===== src/rtl/servo_pkg.sv =====
// Shared register offsets, the target clamp, and the parameter sanity check
// for the APB servo PWM array.
package servo_pkg;

    localparam logic [7:0] OFF_CTRL        = 8'h00;
    localparam logic [7:0] OFF_STEP        = 8'h04;
    localparam logic [7:0] OFF_STATUS      = 8'h08;
    localparam logic [7:0] OFF_TARGET_BASE = 8'h20;
    localparam logic [7:0] OFF_ACTIVE_BASE = 8'h40;
    localparam int         MAX_CH          = 8;

    function automatic logic [31:0] clamp(
        input logic [31:0] v,
        input logic [31:0] lo,
        input logic [31:0] hi
    );
        if (v < lo) begin
            return lo;
        end
        if (v > hi) begin
            return hi;
        end
        return v;
    endfunction

    // Pulse window must sit strictly inside one period, and the period
    // must be countable in the counter width.
    function automatic bit params_ok(
        input int nch,
        input int cnt_w,
        input int period,
        input int pmin,
        input int pmax,
        input int preset
    );
        return (nch >= 1) && (nch <= MAX_CH) && (cnt_w >= 2) && (cnt_w <= 31) &&
               (pmin <= preset) && (preset <= pmax) && (pmax < period) &&
               (period <= (1 << cnt_w));
    endfunction

endpackage


===== src/rtl/servo_slew_channel.sv =====
// One servo channel: active width register stepped toward the target at each
// period wrap, and the registered pulse compare against the shared counter.
module servo_slew_channel #(
    parameter int CNT_W       = 21,
    parameter int PULSE_RESET = 150000
) (
    input  logic             i_clk,
    input  logic             i_rst_n,
    input  logic             i_en,
    input  logic             i_wrap,
    input  logic [CNT_W-1:0] i_cnt,
    input  logic [CNT_W-1:0] i_step,
    input  logic [CNT_W-1:0] i_target,
    output logic [CNT_W-1:0] o_active,
    output logic             o_pwm
);

    logic [CNT_W-1:0] r_active;
    logic             r_pwm;

    logic [CNT_W:0]   w_tgt_x;
    logic [CNT_W:0]   w_act_x;
    logic [CNT_W:0]   w_step_x;
    logic [CNT_W:0]   w_diff;
    logic [CNT_W:0]   w_delta;
    logic [CNT_W-1:0] w_next;
    logic             w_up;

    // One extra bit so the distance and the step can never wrap.
    assign w_tgt_x  = {1'b0, i_target};
    assign w_act_x  = {1'b0, r_active};
    assign w_step_x = {1'b0, i_step};
    assign w_up     = w_tgt_x > w_act_x;
    assign w_diff   = w_up ? (w_tgt_x - w_act_x) : (w_act_x - w_tgt_x);
    assign w_delta  = ((i_step == '0) || (w_step_x >= w_diff)) ? w_diff : w_step_x;
    assign w_next   = CNT_W'(w_up ? (w_act_x + w_delta) : (w_act_x - w_delta));

    always_ff @(posedge i_clk) begin
        if (!i_rst_n) begin
            r_active <= CNT_W'(PULSE_RESET);
            r_pwm    <= 1'b0;
        end else begin
            if (i_wrap) begin
                r_active <= w_next;
            end
            r_pwm <= i_en && (i_cnt < r_active);
        end
    end

    assign o_active = r_active;
    assign o_pwm    = r_pwm;

endmodule


===== src/rtl/apb_servo_array.sv =====
// APB3 slave driving NUM_CH servo PWM outputs from one shared period counter,
// with clamped targets, wrap-synchronous updates and optional slew limiting.
module apb_servo_array
    import servo_pkg::*;
#(
    parameter int NUM_CH      = 2,
    parameter int CNT_W       = 21,
    parameter int PWM_PERIOD  = 2000000,
    parameter int PULSE_MIN   = 100000,
    parameter int PULSE_MAX   = 200000,
    parameter int PULSE_RESET = 150000
) (
    input  logic              PCLK,
    input  logic              PRESERN,
    input  logic              PSEL,
    input  logic              PENABLE,
    input  logic              PWRITE,
    input  logic [31:0]       PADDR,
    input  logic [31:0]       PWDATA,
    output logic [31:0]       PRDATA,
    output logic              PREADY,
    output logic              PSLVERR,
    output logic [NUM_CH-1:0] servo_pwm
);

    if (!params_ok(NUM_CH, CNT_W, PWM_PERIOD, PULSE_MIN, PULSE_MAX, PULSE_RESET)) begin : g_bad_params
        $fatal(1, "apb_servo_array: need 1<=NUM_CH<=8 and PULSE_MIN<=PULSE_RESET<=PULSE_MAX<PWM_PERIOD");
    end

    logic [7:0]       w_off;
    logic [2:0]       w_idx;
    logic             w_aligned;
    logic             w_idx_ok;
    logic             w_is_ctrl;
    logic             w_is_step;
    logic             w_is_status;
    logic             w_is_target;
    logic             w_is_active;
    logic             w_err;
    logic             w_wr;
    logic             w_wrap;
    logic             w_unused_addr;
    logic [CNT_W-1:0] w_clamped;
    logic [31:0]      w_rdata;
    logic [NUM_CH-1:0] w_status;
    logic [CNT_W-1:0] w_target [NUM_CH];
    logic [CNT_W-1:0] w_active [NUM_CH];

    logic             r_en;
    logic [CNT_W-1:0] r_step;
    logic [CNT_W-1:0] r_cnt;

    assign w_off         = PADDR[7:0];
    assign w_idx         = w_off[4:2];
    assign w_unused_addr = ^PADDR[31:8];
    assign w_aligned     = (w_off[1:0] == 2'b00);
    assign w_idx_ok      = ({1'b0, w_idx} < 4'(NUM_CH));
    assign w_is_ctrl     = (w_off == OFF_CTRL);
    assign w_is_step     = (w_off == OFF_STEP);
    assign w_is_status   = (w_off == OFF_STATUS);
    assign w_is_target   = w_aligned && w_idx_ok && (w_off[7:5] == OFF_TARGET_BASE[7:5]);
    assign w_is_active   = w_aligned && w_idx_ok && (w_off[7:5] == OFF_ACTIVE_BASE[7:5]);

    // STATUS and ACTIVE are read-only, so they are errors only for writes.
    assign w_err   = PWRITE ? !(w_is_ctrl || w_is_step || w_is_target)
                            : !(w_is_ctrl || w_is_step || w_is_status || w_is_target || w_is_active);
    assign w_wr    = PSEL && PENABLE && PWRITE && !w_err;
    assign PSLVERR = PSEL && PENABLE && w_err;
    assign PREADY  = 1'b1;

    assign w_clamped = CNT_W'(clamp(PWDATA, 32'(PULSE_MIN), 32'(PULSE_MAX)));

    always_ff @(posedge PCLK) begin
        if (!PRESERN) begin
            r_en   <= 1'b0;
            r_step <= '0;
        end else begin
            if (w_wr && w_is_ctrl) begin
                r_en <= PWDATA[0];
            end
            if (w_wr && w_is_step) begin
                r_step <= PWDATA[CNT_W-1:0];
            end
        end
    end

    assign w_wrap = r_en && (r_cnt == CNT_W'(PWM_PERIOD - 1));

    always_ff @(posedge PCLK) begin
        if (!PRESERN) begin
            r_cnt <= '0;
        end else if (!r_en || w_wrap) begin
            r_cnt <= '0;
        end else begin
            r_cnt <= r_cnt + CNT_W'(1);
        end
    end

    for (genvar gi = 0; gi < NUM_CH; gi++) begin : g_ch
        logic [CNT_W-1:0] r_target;

        always_ff @(posedge PCLK) begin
            if (!PRESERN) begin
                r_target <= CNT_W'(PULSE_RESET);
            end else if (w_wr && w_is_target && (w_idx == 3'(gi))) begin
                r_target <= w_clamped;
            end
        end

        servo_slew_channel #(
            .CNT_W       (CNT_W),
            .PULSE_RESET (PULSE_RESET)
        ) u_ch (
            .i_clk    (PCLK),
            .i_rst_n  (PRESERN),
            .i_en     (r_en),
            .i_wrap   (w_wrap),
            .i_cnt    (r_cnt),
            .i_step   (r_step),
            .i_target (r_target),
            .o_active (w_active[gi]),
            .o_pwm    (servo_pwm[gi])
        );

        assign w_target[gi] = r_target;
        assign w_status[gi] = (w_active[gi] != r_target);
    end

    always_comb begin
        w_rdata = '0;
        if (PSEL && !w_err) begin
            if (w_is_ctrl) begin
                w_rdata[0] = r_en;
            end else if (w_is_step) begin
                w_rdata[CNT_W-1:0] = r_step;
            end else if (w_is_status) begin
                w_rdata[NUM_CH-1:0] = w_status;
            end else begin
                for (int i = 0; i < NUM_CH; i++) begin
                    if (w_idx == 3'(i)) begin
                        w_rdata[CNT_W-1:0] = w_is_target ? w_target[i] : w_active[i];
                    end
                end
            end
        end
    end

    assign PRDATA = w_rdata;

endmodule


===== config.mk =====
export PLATFORM = asap7
export DESIGN_NAME = apb_servo_array
export DESIGN_NICKNAME = d
export VERILOG_FILES = /design/src/rtl/servo_pkg.sv /design/src/rtl/servo_slew_channel.sv /design/src/rtl/apb_servo_array.sv
export SDC_FILE = /design/constraint.sdc
export NUM_CORES = 1
export LEC_CHECK = 0
export BUFFER_PORTS_ARGS = -buffer_cell BUFx2_ASAP7_75t_R
export CAP_MARGIN = 20
export CORE_MARGIN = 0.5
export CORE_UTILIZATION = 60
export CORNER = WC
export DETAILED_ROUTE_END_ITERATION = 8
export PLACE_DENSITY = 0.87
export SETUP_SLACK_MARGIN = 15.0
export SKIP_CTS_REPAIR_TIMING = 1
export SYNTH_ARGS = -nofsm -noshare
export SYNTH_HDL_FRONTEND = slang
export SYNTH_SLANG_ARGS = --single-unit

===== constraint.sdc =====
# times in ps, capacitances in fF
create_clock -name PCLK -period 2450 [get_ports PCLK]
set_input_delay 490 -clock PCLK [delete_from_list [all_inputs] [get_ports PCLK]]
set_output_delay 490 -clock PCLK [all_outputs]
set_load 0.5 [all_outputs]

* Word-level counts from Yosys, hierarchy flattened
Index checks and enable logic that the tools add are counted.
** Word-level totals
- Register bits :: 129
- Input port bits :: 69
- Output and inout port bits :: 36
- Word-level logic and storage cells :: 93
** Operators by class
- Add/subtract/negate cells :: 9
- Order comparisons :: 9
- Eq/ne operators :: 8
- Mux-type cells :: 24
- Bitwise operators :: 1
- Reductions and logical operators :: 33
** Operators by type and width (count)
- 2-to-1 mux 21 bit :: 14
- subtractor 21 x 21 -> 22 bit :: 4
- >= comparator 21 x 22 -> 1 bit :: 2
- 2-to-1 mux 22 bit :: 2
- adder 21 bit :: 2
- greater-than comparator 21 bit :: 2
- < comparator 21 bit :: 2
- inequality test 21 bit :: 2
- subtractor 21 bit :: 2
- greater-than comparator 32 x 18 -> 1 bit (second input constant) :: 1
- < comparator 32 x 17 -> 1 bit (second input constant) :: 1
- adder 21 x 1 -> 21 bit (second input constant) :: 1
- == test 21 bit (second input constant) :: 1
- zero test 21 bit :: 1
- 2-to-1 mux 20 bit :: 1
- 2-to-1 mux 19 bit :: 1
- logical AND 1 bit :: 16
- == test 8 x 3 -> 1 bit (second input constant) :: 1
- == test 8 x 4 -> 1 bit (second input constant) :: 1
- zero test 8 bit :: 1
- logical OR 1 bit :: 8
- == test 3 x 1 -> 1 bit (second input constant) :: 2
- 2-to-1 mux 1 bit :: 5
- zero test 1 bit :: 4
- other kinds (7) :: 7

* Longest topological paths before layout
- Word-level depth :: 11
- Depth in mapped cells :: 36
- Gate-level depth less buffers :: 29

* Hierarchy
From an unflattened synthesis, not the netlist that was laid out.
** Unflattened totals
- Cells, all modules :: 2913
- Area, all modules :: 338.110 um^2
** Modules (own cells, without submodules)
- servo_slew_channel :: times used 2, cells each 1104, area an instance 128.975 um^2, sequential area each 6.415 um^2
- apb_servo_array :: times used 1, cells each 705, area an instance 80.161 um^2, sequential area each 23.036 um^2

* Worst setup path after synthesis
Ideal clock, no wire load.
- Path type :: register to register
- From :: register g_ch[0].u_ch.r_active[12]
- To :: register g_ch[0].u_ch.r_active[17]
- Setup time :: 8.5 ps
- Data arrival time :: 1593.6 ps
- Required time :: 2441.5 ps
- Path slack :: 847.9 ps
- Cell stages (with the launch flop) :: 35
- Buffers on the path :: 5
- Clock period less this slack :: 1602.1 ps
- Cell sequence :: DFFHQNx1 -> BUFx2 -> XNOR2x2 -> AND2x2 -> AO32x1 -> BUFx2 -> AOI211x1 -> AOI21x1 -> BUFx2 -> OA211x2 -> AO32x1 -> OA211x2 -> AOI21x1 -> AND3x1 -> AND5x2 -> AOI211x1 -> NAND2x1 -> BUFx2 -> NAND2x1 -> OA21x2 -> AND2x2 -> XNOR2x2 -> FAx1 -> FAx1 -> INVx1 -> MAJx2 -> AO221x1 -> AO22x1 -> AO21x1 -> AO221x1 -> AND3x1 -> OR2x2 -> AO21x1 -> OA211x2 -> BUFx2
** On the way
- Longest elaborated chain between the ends :: 7
- Elaborated cells on any way between the ends :: 10
- Classes of those cells :: add/sub (4); order compare (2); mux (3); reduce/logical (1)
** Ends and longest elaborated chain
- start, declared :: RTL line servo_slew_channel.sv:18 : logic [CNT_W-1:0] r_active;
- start signal, assigned :: RTL line servo_slew_channel.sv:40 : r_active <= CNT_W'(PULSE_RESET);
- start signal, assigned :: RTL line servo_slew_channel.sv:44 : r_active <= w_next;
- subtractor 21 x 21 -> 22 bit / greater-than comparator 21 bit (equally long branches) :: RTL line servo_slew_channel.sv:34, servo_slew_channel.sv:33
- 2-to-1 mux 22 bit :: RTL line servo_slew_channel.sv:34 : assign w_diff = w_up ? (w_tgt_x - w_act_x) : (w_act_x - w_tgt_x);
- >= comparator 21 x 22 -> 1 bit :: RTL line servo_slew_channel.sv:35 : assign w_delta = ((i_step == '0) || (w_step_x >= w_diff)) ? w_diff : w_step_x;
- logical OR 1 bit :: RTL line servo_slew_channel.sv:35
- 2-to-1 mux 21 bit :: RTL line servo_slew_channel.sv:35
- subtractor 21 bit / adder 21 bit (equally long branches) :: RTL line servo_slew_channel.sv:36 : assign w_next = CNT_W'(w_up ? (w_act_x + w_delta) : (w_act_x - w_delta));
- 2-to-1 mux 21 bit * :: RTL line servo_slew_channel.sv:36
Mark *: on every way between the ends. The rest lies on a longest branch, timed or not.
A chain may end at the register's enable or synchronous reset.

* Worst setup path after layout
- From :: register g_ch[1].u_ch.r_active[3]
- To :: register g_ch[1].u_ch.r_active[20]
** On the way
- Longest elaborated chain between the ends :: 7
- Elaborated cells on any way between the ends :: 10
- Classes of those cells :: add/sub (4); order compare (2); mux (3); reduce/logical (1)
** Ends and longest elaborated chain (RTL line)
- start, declared :: servo_slew_channel.sv:18
- start signal, assigned :: servo_slew_channel.sv:40
- start signal, assigned :: servo_slew_channel.sv:44
- subtractor 21 x 21 -> 22 bit / greater-than comparator 21 bit (equally long branches) :: servo_slew_channel.sv:34, servo_slew_channel.sv:33
- 2-to-1 mux 22 bit :: servo_slew_channel.sv:34
- >= comparator 21 x 22 -> 1 bit :: servo_slew_channel.sv:35
- logical OR 1 bit :: servo_slew_channel.sv:35
- 2-to-1 mux 21 bit :: servo_slew_channel.sv:35
- subtractor 21 bit / adder 21 bit (equally long branches) :: servo_slew_channel.sv:36
- 2-to-1 mux 21 bit * :: servo_slew_channel.sv:36
Marks and branches as above.

==> impl_summary.txt <==
----------------------------------------------------
[Outcome]
  Result of the run ... completed

[Placement]
  Inst Count DP ... 2,535
  Instance area at placement ... 275.6 um2
  Half-perimeter wire length after detailed placement ... 5633 um
  Pre-CTS setup slack ... 590.9 ps
  Number of port buffers ... 68
  RePlAce Congestion ... 0.6582

[Floorplan]
  Number of rows in the core area ... 80
  Die Y ... 22.68 um
  Die area ... 514.4 um2
  Effective utilization at floorplan ... 60.46%
  Placeable Area ... 466.6 um2
  I/O pin total ... 105
  Die Span X ... 22.68 um

[Setup path]
  Data required time of the critical path ... 2542 ps
  Data arrival time of the critical path ... 1989 ps
  Max FO, Critical Path ... 34
  Cell family with the largest share of critical-path delay ... compound AO/OA/AOI/OAI gates
  Crit. End Element ... flop
  Number of buffers and inverters on the critical path ... 1
  Delay of the slowest critical-path stage ... 159 ps
  Path type of the worst setup path ... flop to flop
  Worst-path cell with the longest stage delay ... AO221x2_ASAP7_75t_R
  Startpoint class of the critical path ... flop

[Synthesis]
  Fraction of the mapped netlist area in adder cells ... 3.985%
  Sequential-to-total area share from yosys stat ... 12.72%
  Prevailing post-synth register cell ... DFFHQNx1_ASAP7_75t_R
  Synthesized flop and latch total ... 123
  Asr flop ratio synth ... 0%
  Mapped Avg Cell Area ... 0.1119 um2
  Dominant combinational cell family by area after synthesis ... compound AO/OA/AOI/OAI gates
  Number of warnings reported in the yosys synthesis log ... 1
  Area share of xor/xnor cells in the synthesized design ... 10.02%
  Complex-gate fraction of the synthesized area ... 32.75%
  Cell count after synthesis ... 2,521
  Cell area after synthesis ... 282.1 um2
  Count of different cell masters after synthesis ... 52
  Post-synthesis simple-gate area fraction ... 31.20%

[CTS]
  CTS tree ... done
  Total number of H-tree levels ... 4
  Clock edge transition at the registers on the reported setup and hold paths ... 20 ps
  Bufs on Longest Clock Path ... 2
  Clk Latency, worst-skew pair ... 120 ps
  Clock buffer count from CTS ... 17
  Root Driver ... BUFx8_ASAP7_75t_R
  Clock sink count ... 123

[Route]
  WL final ... 7128 um
  WL/cell ... 2.777 um
  First-pass detailed-route iteration total ... 4
  Detailed-route vias per instance ... 9.218
  Number of design-rule violations left by the first detailed-router iteration ... 603
  Number of antenna-violating nets in the routed design ... 0
  DRC Markers ... 0
  Vias after detailed routing ... 23,660

[Timing]
  Final number of setup-violating endpoints ... 0
  Worst hold slack across all endpoints ... 114.9 ps
  Least-Margin Pin Slew ... 281.7 ps
  Portion of the clock cycle consumed by the worst path in the final layout ... 77.42%
  Hold violation count in the final report ... 0
  Worst setup skew after layout ... 9.547 ps
  RSZ-0062 raised after global routing ... no
  Number of pins with negative max-slew slack in the final report ... 0
  Total negative slack for setup checks ... 0 ps
  Worst-case setup margin in the final layout ... 553.3 ps
  Time the final worst path needs with I/O delays and setup ... 1897 ps
  Achievable clock frequency ... 527.2 MHz
  Slew HR ... 11.96%

[GRT]
  Global-route wire length before repair ... 10,730 um
  GR Util All Layers ... 16.42%
  GR Overflow Total ... 0
  Maximum number of pins on one net before global-route repair ... 73
  Number of global-route vias before repair ... 20,750

[Layout]
  Top library cells by usage in the layout, fill and taps aside ... NAND2x1_ASAP7_75t_R (252), AO21x1_ASAP7_75t_R (197), INVx1_ASAP7_75t_R (179), AND2x2_ASAP7_75t_R (179), XNOR2x2_ASAP7_75t_R (144)
  Final std cells w/o fill ... 2,567
  Area grow syn2layout ... 0.6201%
  Most common library cell in the layout ignoring fill and taps ... NAND2x1_ASAP7_75t_R
  Ant. Diodes ... 0
  Finished Cell Area ... 283.8 um2
  Post-layout net count ... 2,466
  Fraction of layout cells with a size suffix above 1 ... 39.76%

[Pwr]
  Leakage power summed over all cells ... 4753 nW
  Worst VDD drop ... 546.8 uV
  Pwr per Cell Area ... 617.0 mW/mm2

[Hold path]
  Tightest Hold Check Type ... flop to flop

[Job]
  Number of maximum-capacitance constraint violations ... 0

----------------------------------------------------
==> metrics by stage <==
stage               util, %  power [mW]
global route          60.83      0.1787
floorplan                 -      0.1017
detailed placement    59.08      0.1067
finish                60.83      0.1751
global placement      59.08      0.1055
CTS                   60.83      0.1739
==> layout make-up <==
type | instances | area (um2)
Multi-Input combinational cell | 1969 | 219.9
Tie cell | 12 | 0.5249
Tap cell | 160 | 4.666
Timing Repair Buffer | 92 | 6.823
Fill cell | 2268 | 182.7
Clock inverter | 14 | 2.770
Clock buffer | 18 | 5.424
Inverter | 179 | 7.829
Sequential cell | 123 | 35.87
==> per-layer routing <==
metal	global-route usage, %	vias up	wire (um)
M5	4.083	4	212
M6	0	0	2
M1	-	8664	-
M4	5.324	196	1152
M2	36.24	12680	2210
M3	34.09	2124	3549
M7	0	-	0
==> report_power, final <==
part           switching (mW)  internal, mW
Clock                  0.0279        0.0404
Sequential           0.000444        0.0472
Combinational          0.0298        0.0245
Total                  0.0582         0.112
==> cell families after synthesis <==
group	count (synthesis)
AND/OR/NAND/NOR	950
AO/OA/AOI/OAI	759
buffers and inverters	427
XOR/XNOR	176
flip-flops	123
adder cells (fa/ha/maj)	84
other	2
==> path summary, 6_finish.rpt <==
kind                       startpoint                         to  slack, ps  depth (start not counted)
min reg2reg                  r_cnt[0]                   r_cnt[0]        115                          1
max reg2reg  g_ch[1].u_ch.o_active[3]  g_ch[1].u_ch.o_active[20]        553                         26
min                          r_cnt[0]                   r_cnt[0]        115                          1
max          g_ch[1].u_ch.o_active[3]  g_ch[1].u_ch.o_active[20]        553                         26
==> cells in the mapped netlist, types with 16 or more instances <==
library cell / n / share of area, %
NAND2x1_ASAP7_75t_R: 252 / 7.8
BUFx2_ASAP7_75t_R: 236 / 6.1
AO21x1_ASAP7_75t_R: 199 / 6.2
AND2x2_ASAP7_75t_R: 179 / 5.6
INVx1_ASAP7_75t_R: 179 / 2.8
XNOR2x2_ASAP7_75t_R: 144 / 8.2
OA211x2_ASAP7_75t_R: 139 / 5.7
DFFHQNx1_ASAP7_75t_R: 123 / 13
AND3x1_ASAP7_75t_R: 120 / 3.7
OR3x1_ASAP7_75t_R: 91 / 2.8
OA21x2_ASAP7_75t_R: 90 / 3.3
MAJx2_ASAP7_75t_R: 81 / 3.8
NOR2x1_ASAP7_75t_R: 79 / 2.5
OR2x2_ASAP7_75t_R: 78 / 2.4
AOI21x1_ASAP7_75t_R: 61 / 2.5
OAI21x1_ASAP7_75t_R: 49 / 2.0
AND4x1_ASAP7_75t_R: 45 / 1.6
OR4x1_ASAP7_75t_R: 43 / 1.6
AO22x1_ASAP7_75t_R: 30 / 1.4
XOR2x2_ASAP7_75t_R: 30 / 1.7
AO221x1_ASAP7_75t_R: 23 / 1.2
OA22x2_ASAP7_75t_R: 23 / 1.2
NAND3x1_ASAP7_75t_R: 22 / 1.3
AO211x2_ASAP7_75t_R: 19 / 1.6
AO32x1_ASAP7_75t_R: 18 / 0.74
AOI211x1_ASAP7_75t_R: 18 / 1.1
OAI22x1_ASAP7_75t_R: 16 / 0.83
OR5x1_ASAP7_75t_R: 16 / 0.66
==> flip-flops by register name, summed over array words and instances, names as in the netlist <==
| register | count |
|---|---|
| r_cnt | 21 |
| g_ch.u_ch.o_pwm | 2 |
| r_en | 1 |
| g_ch.r_target | 36 |
| r_step | 21 |
| g_ch.u_ch.o_active | 42 |
Power figures use the tool's default switching activity.
